<file path="src/rtl/bcd_serial_alu.sv">
// Digit-serial packed-BCD adder/subtractor, one digit per clock, LSD first.
// Responds to a start/done handshake; optional saturation on overflow/underflow.
module bcd_serial_alu #(
  parameter int DIGITS   = 4,
  parameter bit SATURATE = 1'b0
) (
  input  logic                   clk,
  input  logic                   resetN,
  input  logic                   start,
  input  logic                   sub,
  input  logic [DIGITS-1:0][3:0] digits,
  input  logic [DIGITS-1:0][3:0] sum,
  output logic [DIGITS-1:0][3:0] result,
  output logic                   done,
  output logic                   busy,
  output logic                   carry_out
);

  localparam int IW = (DIGITS > 1) ? $clog2(DIGITS) : 1;
  localparam logic [IW-1:0] LAST_IDX = IW'(DIGITS - 1);
  localparam logic [DIGITS-1:0][3:0] ALL_NINES = {DIGITS{4'd9}};

  typedef enum logic [1:0] {
    IDLE = 2'd0,
    RUN  = 2'd1,
    DONE = 2'd2
  } state_t;

  state_t                   state_r, state_s;
  logic [DIGITS-1:0][3:0]   a_r, b_r, result_r;
  logic                     sub_r, carry_r, carry_out_r, done_r, busy_r;
  logic [IW-1:0]            idx_r;
  logic                     accept_s, last_s;
  logic [3:0]               b_dig_s, dig_s;
  logic [4:0]               sum_s;
  logic                     c_s;

  function automatic logic [DIGITS-1:0][3:0] clamp_bcd(input logic [DIGITS-1:0][3:0] v);
    logic [DIGITS-1:0][3:0] r;
    for (int i = 0; i < DIGITS; i++) begin
      r[i] = (v[i] > 4'd9) ? 4'd9 : v[i];
    end
    return r;
  endfunction

  assign accept_s = start && (state_r != RUN);
  assign last_s   = (idx_r == LAST_IDX);

  // Next-state logic for the handshake FSM
  always_comb begin
    state_s = state_r;
    case (state_r)
      IDLE: if (start) state_s = RUN; else state_s = IDLE;
      RUN:  if (last_s) state_s = DONE; else state_s = RUN;
      DONE: if (start) state_s = RUN; else state_s = IDLE;
      default: state_s = IDLE;
    endcase
  end

  // One BCD digit step; subtract uses the nines' complement of B plus initial carry
  always_comb begin
    b_dig_s = sub_r ? (4'd9 - b_r[idx_r]) : b_r[idx_r];
    sum_s   = {1'b0, a_r[idx_r]} + {1'b0, b_dig_s} + {4'd0, carry_r};
    if (sum_s > 5'd9) begin
      dig_s = 4'(sum_s - 5'd10);
      c_s   = 1'b1;
    end else begin
      dig_s = sum_s[3:0];
      c_s   = 1'b0;
    end
  end

  // State, operand latch and digit-serial datapath
  always_ff @(posedge clk) begin
    if (!resetN) begin
      state_r     <= IDLE;
      a_r         <= '0;
      b_r         <= '0;
      sub_r       <= 1'b0;
      carry_r     <= 1'b0;
      idx_r       <= '0;
      result_r    <= '0;
      carry_out_r <= 1'b0;
      done_r      <= 1'b0;
      busy_r      <= 1'b0;
    end else begin
      state_r <= state_s;
      done_r  <= (state_s == DONE);
      busy_r  <= (state_s == RUN);
      if (accept_s) begin
        a_r     <= clamp_bcd(digits);
        b_r     <= clamp_bcd(sum);
        sub_r   <= sub;
        carry_r <= sub;
        idx_r   <= '0;
      end else if (state_r == RUN) begin
        carry_r <= c_s;
        idx_r   <= idx_r + 1'b1;
        if (last_s) begin
          carry_out_r <= c_s;
          if (SATURATE && !sub_r && c_s) begin
            result_r <= ALL_NINES;
          end else if (SATURATE && sub_r && !c_s) begin
            result_r <= '0;
          end else begin
            result_r[idx_r] <= dig_s;
          end
        end else begin
          result_r[idx_r] <= dig_s;
        end
      end else begin
        carry_r <= carry_r;
      end
    end
  end

  assign result    = result_r;
  assign done      = done_r;
  assign busy      = busy_r;
  assign carry_out = carry_out_r;

endmodule

</file>
<file path="config.mk">
export PLATFORM = ihp-sg13g2
export DESIGN_NAME = bcd_serial_alu
export DESIGN_NICKNAME = d
export VERILOG_FILES = /design/src/rtl/bcd_serial_alu.sv
export SDC_FILE = /design/constraint.sdc
export NUM_CORES = 1
export LEC_CHECK = 0
export ABC_AREA = 0
export BUFFER_PORTS_ARGS = -buffer_cell sg13g2_buf_2
export CAP_MARGIN = 20
export CORE_UTILIZATION = 35
export CTS_BUF_LIST = sg13g2_buf_4 sg13g2_buf_8
export CTS_CLUSTER_DIAMETER = 30
export DETAILED_ROUTE_END_ITERATION = 12
export GPL_TIMING_DRIVEN = 0
export PLACE_DENSITY = 0.53
export SKIP_LAST_GASP = 1
export SYNTH_ARGS = -nofsm -noshare
export SYNTH_HDL_FRONTEND = slang
export SYNTH_SLANG_ARGS = --single-unit
</file>
<file path="constraint.sdc">
create_clock -name clk -period 1.8 [get_ports clk]
set_input_delay 0.09 -clock clk [delete_from_list [all_inputs] [get_ports clk]]
set_output_delay 0.09 -clock clk [all_outputs]
set_load 0.01 [all_outputs]
</file>
==> run summary, run 1 <==
The flow ran to the end, but the final reports show violations. The final reports fail on negative setup slack. Buffers inserted to repair hold after CTS numbered 0. Grouping stages by cell kind, the critical path spends the most delay in compound AO/OA/AOI/OAI gates. The clock slew at the register clock pins of the worst setup and hold paths came out at 0.05 ns. The number of antenna diodes in the final layout is 0. The total power consumption of the routed design is 2.646 mW. dfrbpq_1 takes more of the synthesized area than any other cell.

The via count of the routed design came out at 3025. The top-area cell type share of the netlist area came out at 46.42%. In the layout the commonest cells are buf_2, buf_1, tiehi. Among all flip-flop cells after synthesis, the most frequent one is dfrbpq_1. The remaining global-route overflow is 0. Dividing the detail-routed wire length by the instance count gives 25.83 um. The floorplan die width came out at 163.8 um. The startpoint identified for the worst register-to-register timing path is idx_r[0]. Ranked by total cell area, the synthesized netlist is headed by dfrbpq_1, a21oi_1, nand2_1. The data arrival time of the critical path came out at 2.07 ns.

The critical path data required time is 1.91 ns. The height of the die is 163.8 um. The slowest stage cell on the critical path is mux4_1.

Traced cell by cell, the critical path runs through buf_16, buf_16, buf_16, mux4_1, inv_2, o21ai_1, a221oi_1, buf_1, a21o_1, a221oi_1, buf_2, buf_1, nand3_1, o21ai_1. Setup repair after global routing could not meet its margin everywhere. The worst IR drop on VDD is 6.616 mV. The portion of the post-synthesis area used by sequential elements came out at 46.42%. The post-route minimum period came out at 1.959 ns. The number of design-rule violations left by the first detailed-router iteration came out at 170. The clock latency of the later-clocked register in the worst-skew pair came out at 0.23 ns.

The commonest non-fill, non-tap cell in the layout is buf_2. The clock passes through at most 2 buffers. The transition time at the pin with the least slew margin is 0.3855 ns. The worst hold slack is 0.03873 ns.

The count of nets left with antenna violations after detail routing came out at 0. The half-perimeter wire length of the detailed placement result came out at 10590 um. The overall die area is 26820 um^2. The hold violation total from the final report was 0. The initial standard-cell utilization of the core came out at 36.31%. The worst hold path begins at sub. The number of standard-cell rows in the floorplan is 33. After synthesis, the largest family of logic cells by area is simple AND/OR/NAND/NOR gates. The worst setup margin is -0.1593 ns. The worst clock skew came out at 0.005601 ns. The worst setup path is launched from a register.

The max-fanout violation count came out at 0. The multiplexer share of the synthesized area came out at 6.471%. The tree is rooted in a buf_4.

The combined flip-flop and latch cell area is 2696 um^2. The first-pass GRT wire length came out at 20820 um. For the worst flop-to-flop path, the logic depth is 14. The number of violations of the max-capacitance limit came out at 0. The final weighted congestion of routability-driven global placement came out at 0.5214.

The min-delay analysis places its worst path in the category input pin to register. The total standard cell area after synthesis came out at 5804 um^2. Fill cells in the final layout number 997.

The post-synthesis register bit count came out at 55. The total routing resource utilization after global routing came out at 7.063%. The fraction of layout cells with a size suffix above 1 is 20.08%. The mean instance size in the synthesized netlist came out at 16.54 um^2. The worst setup path is captured at a register. The max-slew violation count came out at 0. The initial antenna violation count came out at 0. The endpoint identified for the worst register-to-register timing path is result[14]. The number of buffer and inverter stages on the critical path is 7. The setup slack of the most critical reg-to-reg path came out at -0.16 ns. The post-synthesis compound-gate area fraction is 16.94%. The power density of the placed cells is 356.2 nW/um^2.

The area occupied by multi-input gates came out at 2894 um^2. In this run, distinct cell masters in the synthesized netlist total 35. The total clock buffers created by CTS is 9. The sink count of the clock tree came out at 55.

The post-synthesis to final-layout area growth is 28.01%. The cell count of the worst hold path is 3. The number of nets in the layout came out at 565. In this run the standard cell core region covers 15990 um^2. The number of warning messages in the yosys log is 1.

Synthesis handed over a netlist of 351 instances. The total routed wirelength came out at 13640 um. TritonCTS built the clock tree. The most numerous cell type found on the critical path is buf_16.

The H-tree level count came out at 3. The post-detailed-route DRC marker count is 0. Setup violations remaining at the end of the flow were counted as 14. The ratio of routed vias to standard cells came out at 5.729.

On the worst path, the slowest cell contributes a delay of 0.28 ns. The number of iterations in the first detailed-routing pass is 4. The maximum fanout count along the critical path came out at 8. The number of top-level pins is 55. The part of the cycle the worst path needs came out at 108.8%.

The count of port buffers added during placement came out at 54. The path with the worst hold slack has its endpoint at sub_r. Measured against its own limit, the worst slew margin works out to 84.62%.

The post-synthesis simple-gate area fraction came out at 23.45%. The via count of the first global-routing pass came to 3049. Based on the critical path, the design can be clocked at up to 510.4 MHz. The xor-xnor portion of the synthesized cell area came out at 1.751%. The pin count of the biggest net entering global routing came out at 9.

The path type of the worst setup path is register to register. The static leakage power came out at 563.5 nW. The number of well taps is 0.
-- cell type report --
cell class / instances / area share [%]
buffer: 19 / 3.321
clock buffer: 9 / 1.758
clock inverter: 1 / 0.07326
inverter: 6 / 0.4640
multi-input combinational: 270 / 38.95
sequential: 55 / 36.29
tie: 55 / 5.372
timing repair buffer: 113 / 13.77
-- sequential cells by signal (all words and copies together), names as in the netlist --
| signal | flops |
|---|---|
| a_r | 16 |
| b_r | 16 |
| result | 16 |
| idx_r | 2 |
| state_r | 2 |
| carry_out | 1 |
| carry_r | 1 |
| sub_r | 1 |
-- layer usage --
layer   wire length [um]  vias up  part of all wire, %  global-route usage (%)
Metal1                 -     1609                    -                       -
Metal2              7407     1359                   54                   17.43
Metal3              5894       55                   43                   11.35
Metal4               310        2                  2.3                  0.1199
Metal5                24        -                 0.18                       0
-- worst register-to-register path: cells and delay by family, from the launching register on --
| family | cells | stage delay (ns) |
|---|---|---|
| compound gates | 5 | 0.65 |
| buf+inv | 7 | 0.61 |
| mux | 1 | 0.29 |
| flops | 1 | 0.21 |
| simple gates | 1 | 0.08 |
-- per-stage QoR --
step | worst slack [ns] | cell area, um^2 | utilization [%] | std cells | setup TNS (ns)
4_1_cts | -0.1099 | 7352 | 45.99 | 519 | -0.7944
6_report | -0.1593 | 7430 | 46.48 | 528 | -1.384
3_3_place_gp | -0.2876 | 6686 | 41.82 | 459 | -2.399
5_1_grt | -0.2538 | 7430 | 46.48 | 528 | -2.900
3_5_place_dp | -0.7874 | 6809 | 42.59 | 476 | -10.16
2_1_floorplan | 0.08398 | 6196 | - | 405 | 0
-- power by group --
group	switching [mW]	total, mW	internal (mW)
registers	0.0230	1.74	1.71
clock network	0.261	0.448	0.186
logic	0.247	0.461	0.214
-- repair_timing --
item,4_1_cts,5_1_grt
setup endpoints to repair,16,14
pin swaps,23,18
setup buffers,33,9
resized for setup,27,3
-- cells by family (layout without fill, tap and decap cells) --
logic type | count (synthesis) | in the layout
and+or+nand+nor | 147 | 147
DFF | 55 | 55
buffers and inverters | 25 | 148
muxes | 13 | 13
AOI/OAI and AO/OA | 103 | 103
other | 1 | 55
xor gates and xnor gates | 7 | 7
-- synth_stat cells, types with 4 or more instances --
cell	count
mux4_1	7
xnor2_1	5
nand3_1	4
dfrbpq_1	55
nand3b_1	18
nand2b_1	7
nor3_1	7
nand2_1	54
a21oi_1	53
o21ai_1	39
nor2_1	19
a221oi_1	7
nand4_1	4
mux2_1	6
and4_1	5
nor2b_1	15
and2_1	4
inv_1	5
buf_1	13
-- how the worst max path moves through the flow --
stage,slack [ns],from,end,cells after the start
final,-0.16,idx_r[0],result[14],14
after global routing,-0.25,idx_r[0],result[6],13
after CTS,-0.11,idx_r[0],result[10],13
after detailed placement,-0.79,idx_r[0],result[10],12
after global placement,-0.29,idx_r[1],result[10],9
after floorplan,0.08,idx_r[0],result[6],10
(Power assumes the default switching activity.)
==> run 2, diff against run 1 <==
--- a/config.mk
+++ b/config.mk
@@ -9,7 +9,7 @@
 export BUFFER_PORTS_ARGS = -buffer_cell sg13g2_buf_2
 export CAP_MARGIN = 20
 export CORE_UTILIZATION = 35
-export CTS_BUF_LIST = sg13g2_buf_4 sg13g2_buf_8
+export CTS_BUF_LIST = sg13g2_buf_8
 export CTS_CLUSTER_DIAMETER = 30
 export DETAILED_ROUTE_END_ITERATION = 12
 export GPL_TIMING_DRIVEN = 0
==> run 2 against run 1 <==
- the run still ends with negative setup slack unresolved
- worst setup slack gained 0.042 ns
- maximum frequency is 2.2% higher
- cell area increased by 1.6%
- die area unchanged
- via count up 0.53%
- sequential share of layout area shrank 0.56 points
- clock skew hardly changed
- critical path depth unchanged
- sequential power hardly changed
- count of clock-buffer cells in the layout unchanged
- clock power is 49% higher
- worst hold slack gained 0.063 ns
- critical path type unchanged
- highest routed layer is now Metal4
==> run summary, run 2 (synthesized netlist as in run 1, its figures left out) <==
The design area is 7546 um^2. The post-cts hold buffer count is 0. The critical path data required time came out at 1.85 ns. The hold violation total from the final report is 0.

The initial utilization of the core area, before any placement, comes to 36.31%. The height of the die is 163.8 um. During I/O placement, the number of pins put on the boundary was 55. The largest single stage delay on the critical path is 0.28 ns.

The count of nets left with antenna violations once routing finished came out at 0. The path category of the worst min-delay check is input pin to register. The part of the cycle the worst path needs came out at 106.5%. The count of port buffers added during placement is 54.

Of the cells placed in the final design, the portion with a size suffix greater than 1 is 19.92%. The post-detailed-route DRC marker count is 0. Broken down by cell family, the worst path's largest delay share belongs to buffers and inverters.

The normalized max-slew margin came out at 84.24%. The number of standard-cell rows in the floorplan came out at 33. Setup repair after global routing could not meet its margin everywhere. The worst hold slack came out at 0.1019 ns.

The transition time at the pin with the least slew margin came out at 0.3951 ns. The half-perimeter wire length of the detailed placement result is 10590 um. The slowest stage cell on the critical path is mux4_1. The startpoint of the worst-slack reg-to-reg timing path is idx_r[0]. The number of buffers on the longest clock path came out at 2. Compared with the post-synthesis result, the final layout area differs by 30.01%. The count of final setup violators came out at 14. The worst setup margin came out at -0.1168 ns.

Together, buffers and inverters on the worst path number 7. The instance area after placement is 6809 um^2. Entering global routing, the biggest net connects 9 pins. The startpoint identified for the worst hold timing path is sum[1].

The H-tree level count came out at 3. For the worst-skew pair, the clock arrives at the later sink with an insertion delay of 0.18 ns. The clock slew at the register clock pins of the worst setup and hold paths came out at 0.03 ns.

The setup path with the least slack is of type register to register. The element type at the critical path end is a register. The via count of the first global-routing pass is 3097.

The number of nets in the layout is 569. The flow ran to the end, but the final reports show violations. The number of design-rule violations left by the first detailed-router iteration is 167. The worst setup path is launched from a register. The final weighted congestion of routability-driven global placement came out at 0.5214. The peak clock frequency supported by timing is 521.7 MHz. The data arrival time of the critical path came out at 1.96 ns. The number of well taps came out at 0. The antenna diode instance count is 0.

The post-detailed-route wirelength per cell is 25.61 um. The end-of-flow core utilization is 47.20%. The power density of the placed cells came out at 381.5 nW/um^2. The total power consumption of the routed design came out at 2.879 mW.

The max-fanout violation count is 0. Before antenna repair, the detailed router went through 4 iterations. The signal on the critical path passes through buf_16, buf_16, buf_16, mux4_1, inv_2, o21ai_1, a221oi_1, buf_1, a21o_1, a221oi_1, buf_2, buf_1, nand3_1, o21ai_1. The initial antenna violation count is 0. The maximum fanout count along the critical path came out at 8. The total routing resource utilization after global routing came out at 7.157%. The number of violations of the max-capacitance limit is 0. The ratio of routed vias to standard cells is 5.716. The cell sitting at the root of the clock tree is a buf_8. The core outline area is 15990 um^2.

The worst clock skew came out at 0.005821 ns. For this run the aggregate overflow at the end of global routing stands at 0. The total routed wirelength came out at 13630 um. The TritonCTS clock tree is built. The overall die area is 26820 um^2. Across all layers, the routed design uses 3041 vias. The dominant cell type by count on the critical path is buf_16.

The post-route minimum period is 1.917 ns. The max-slew violation count was 0. The floorplan die width came out at 163.8 um. The static leakage power is 560.3 nW. The final reports fail on negative setup slack. In the layout the commonest cells are buf_2, buf_1, tiehi. TritonCTS created 9 clock buffers.

The first-pass GRT wire length is 21120 um. Before CTS, the worst setup slack after placement is -0.7874 ns. IR analysis of the VDD net gives a maximum drop of 6.319 mV. The library cell used most frequently in the layout, excluding fill and tap cells, is buf_2. The sink count of the clock tree is 55. Tracing the worst setup path back leads to its startpoint at idx_r[0].
## run 2: through the flow
step	std cells	TNS (ns)
after floorplan	405	0
after global placement	459	-2.399
after detailed placement	476	-10.16
after CTS	528	-0.7422
after global routing	532	-2.782
final	532	-1.065
## run 2: worst register-to-register path, stage delays in order, from the launching register on
cell and delay (ns):
dfrbpq_2 0.20, buf_16 0.08, buf_16 0.07, buf_16 0.07, mux4_1 0.29, inv_2 0.07
o21ai_1 0.12, a221oi_1 0.16, buf_1 0.10, a21o_1 0.11, a221oi_1 0.14, buf_2 0.14
buf_1 0.09, nand3_1 0.07, o21ai_1 0.09
## run 2: area by class of cell
type                    instances  area (um^2)
repair buffers                117         1058
tie cells                      55        399.2
clock inverters                 1        5.443
fillers                       990         8441
multi-input cells             270         2894
inverters                       6        34.47
flip-flops and latches         55         2696
clock buffers                   9        212.3
plain buffers                  19        246.8
## run 2: final timing paths
| check | to | slack, ns | depth (start not counted) |
|---|---|---|---|
| max | result[14] | -0.12 | 14 |
| min | b_r[1] | 0.10 | 3 |
| max reg2reg | result[14] | -0.12 | 14 |
| min reg2reg | a_r[3] | 0.30 | 2 |
## run 2: power breakdown
| group | total [mW] | switching, mW | internal (mW) |
|---|---|---|---|
| logic | 0.465 | 0.249 | 0.217 |
| registers | 1.75 | 0.0229 | 1.72 |
| clock network | 0.668 | 0.298 | 0.370 |
| total | 2.88 | 0.569 | 2.31 |
## run 2: per-layer routing
| layer | wire length, um | GRT usage [%] |
|---|---|---|
| Metal5 | 0 | 0 |
| Metal2 | 7337 | 17.89 |
| Metal4 | 353 | 0.1712 |
| Metal3 | 5935 | 11.29 |
## run 2: what timing repair did
action	4_1_cts	5_1_grt
setup buffers	43	4
hold endpoints to repair	0	0
gates resized for setup	30	2
setup endpoints to repair	15	14
pin swaps	30	18
==> run 3, diff against run 2 <==
--- a/config.mk
+++ b/config.mk
@@ -7,13 +7,14 @@
 export LEC_CHECK = 0
 export ABC_AREA = 0
 export BUFFER_PORTS_ARGS = -buffer_cell sg13g2_buf_2
-export CAP_MARGIN = 20
 export CORE_UTILIZATION = 35
 export CTS_BUF_LIST = sg13g2_buf_8
 export CTS_CLUSTER_DIAMETER = 30
 export DETAILED_ROUTE_END_ITERATION = 12
 export GPL_TIMING_DRIVEN = 0
+export HOLD_SLACK_MARGIN = 0.05
 export PLACE_DENSITY = 0.53
+export RECOVER_POWER = 25
 export SKIP_LAST_GASP = 1
 export SYNTH_ARGS = -nofsm -noshare
 export SYNTH_HDL_FRONTEND = slang
==> run 3 against run 2 <==
- the run still ends with negative setup slack unresolved
- first-iteration DRC count is 0.60% higher
- total power is 0.13% lower
- sequential power hardly changed
- combinational power hardly changed
- global-route usage stayed put
- count of clock-buffer cells in the layout stayed put
- core utilization is 0.17 points lower
- largest power group unchanged
==> run summary, run 3 (synthesized netlist as in run 1, its figures left out) <==
The count of final setup violators is 14. The normalized max-slew margin came out at 84.10%. At the end of routability-driven placement, the weighted congestion stood at 0.5214. The half-perimeter wire length of the detailed placement result is 10590 um. In this run the worst hold path is classified as input pin to register. The post-detailed-route DRC marker count came out at 0. The clock slew at the register clock pins of the worst setup and hold paths is 0.03 ns. The total power consumption of the routed design is 2.875 mW. The fraction of layout cells with a size suffix above 1 came out at 17.11%. The post-route minimum period is 1.921 ns. In this run the count of I/O pins placed on the die edge is 55.

The slowest stage of the critical path is the mux4_1 cell. The launching element type of the critical path is a register. The number of violations of the max-capacitance limit came out at 0. The highest cell delay on the worst timing path came out at 0.29 ns. The floorplan step set the die height to 163.8 um. The design area came out at 7519 um^2. For the pin with the worst max-slew slack, the measured transition is 0.3987 ns. Setup repair after global routing could not meet its margin everywhere. The remaining global-route overflow came out at 0. The number of nets in the layout is 569. Before antenna repair, the detailed router went through 4 iterations.

The path type of the worst setup path is register to register. The worst setup slack after placement is -0.7874 ns. The tree is rooted in a buf_8. Global routing used 7.157% of the available tracks across all layers.

The via count of the first global-routing pass is 3097. The worst setup path is captured at a register. The part of the cycle the worst path needs is 106.7%. The max-slew violation count is 0.

The hold violation total from the final report is 0. For the worst setup path, the data required time is 1.85 ns. The worst IR drop on VDD came out at 6.315 mV. The count of nets left with antenna violations after detail routing is 0. Walking the worst path, the cells encountered are buf_16, buf_16, buf_16, mux4_1, inv_2, o21ai_1, a221oi_1, buf_1, a21o_1, a221oi_1, buf_2, buf_1, nand3_1, o21ai_1. The instance area after placement came out at 6809 um^2. Clock tree synthesis inserted a total of 9 buffers. The TritonCTS clock tree is built. After floorplanning, the core was divided into 33 placement rows. The post-cts hold buffer count is 0. The initial antenna violation count is 0. No sink is reached through more buffers than the 2 on the longest clock path. The ratio of routed vias to standard cells is 5.677. Counting every sink on the clock net gives 55. The first-pass GRT wire length came out at 21120 um. The antenna diode instance count came out at 0. The number of design-rule violations left by the first detailed-router iteration came out at 168. The final reports fail on negative setup slack. The max-fanout violation count came to 0. In this run the static leakage power is 559.8 nW. The core region is 15990 um^2. The peak clock frequency supported by timing is 520.7 MHz. In this run the worst path has a maximum fanout of 8. The run finished, with violations left. In this run the tool buffered the top-level ports with 54 buffer cells. The pin count of the biggest net entering global routing came out at 9. The initial standard-cell utilization of the core is 36.31%. The sum of negative setup slack is -0.9832 ns.

The number of well taps is 0. In the layout the commonest cells are buf_1, tiehi, nand2_1, dfrbpq_1, buf_2. From synthesis to final layout, the design area changed by 29.54%. The clock latency of the later-clocked register in the worst-skew pair came out at 0.18 ns. The cell that appears most often on the critical path is buf_16. The post-detailed-route wirelength per cell came out at 25.58 um. The floorplan die width is 163.8 um. The via count of the routed design came out at 3020. The H-tree level count came out at 3. Dividing total power by cell area gives a power density of 382.4 nW/um^2. Leaving out fill and tap cells, the most frequent cell in the layout is buf_1. The overall die area is 26820 um^2. The data arrival time of the critical path is 1.97 ns. The worst clock skew is 0.005034 ns. Once routing completed, OpenROAD measured the worst setup slack at -0.1205 ns. The total routed wirelength is 13610 um.
## run 3: cell count changes in the layout (fill, tap and decap cells not counted)
cell / before / now
buf_2: 66 / 51
buf_1: 61 / 76
## run 3: path summary, 6_finish.rpt
kind	from	end	slack, ns	cells past startpoint
max	idx_r[0]	result[14]	-0.12	14
min	sub	sub_r	0.1	3
max reg2reg	idx_r[0]	result[14]	-0.12	14
min reg2reg	a_r[3]	a_r[3]	0.30	2
## run 3: area by class of cell
type	count	area [um^2]
fillers	997	8468
multi-input cells	270	2894
flip-flops and latches	55	2696
repair buffers	117	1031
tie cells	55	399.2
plain buffers	19	246.8
clock buffers	9	212.3
inverters	6	34.47
clock inverters	1	5.443
## run 3: timing repair
| action | in CTS | in global routing |
|---|---|---|
| setup buffers | 43 | 4 |
| pin swaps | 30 | 18 |
| gates resized for setup | 30 | 2 |
| endpoints found under the setup margin | 15 | 14 |
## run 3: worst max-delay path: cells and delay by family, from the launching register on
family | cells | cell delay [ns]
compound gates | 5 | 0.62
buf+inv | 7 | 0.62
flops | 1 | 0.20
mux | 1 | 0.29
simple gates | 1 | 0.07
## run 3: power by group
group	switching [mW]	total (mW)	internal, mW
logic	0.247	0.462	0.215
registers	0.0228	1.75	1.72
clock network	0.297	0.668	0.370
## run 3: metal layers
metal,global-route usage [%],wire length [um],vias to the layer above
Metal1,-,-,1617
Metal2,17.89,7235,1335
Metal3,11.29,5946,68
Metal4,0.1712,429,0
Metal5,0,0,-
## run 3: through the flow
stage                     std cells  utilization, %  hold slack (ns)
after floorplan                 405               -           0.1958
after global placement          459           41.82           0.2835
after detailed placement        476           42.59           0.2822
after CTS                       528           46.99          0.08882
after global routing            532           47.03          0.08540
final                           532           47.03          0.09976
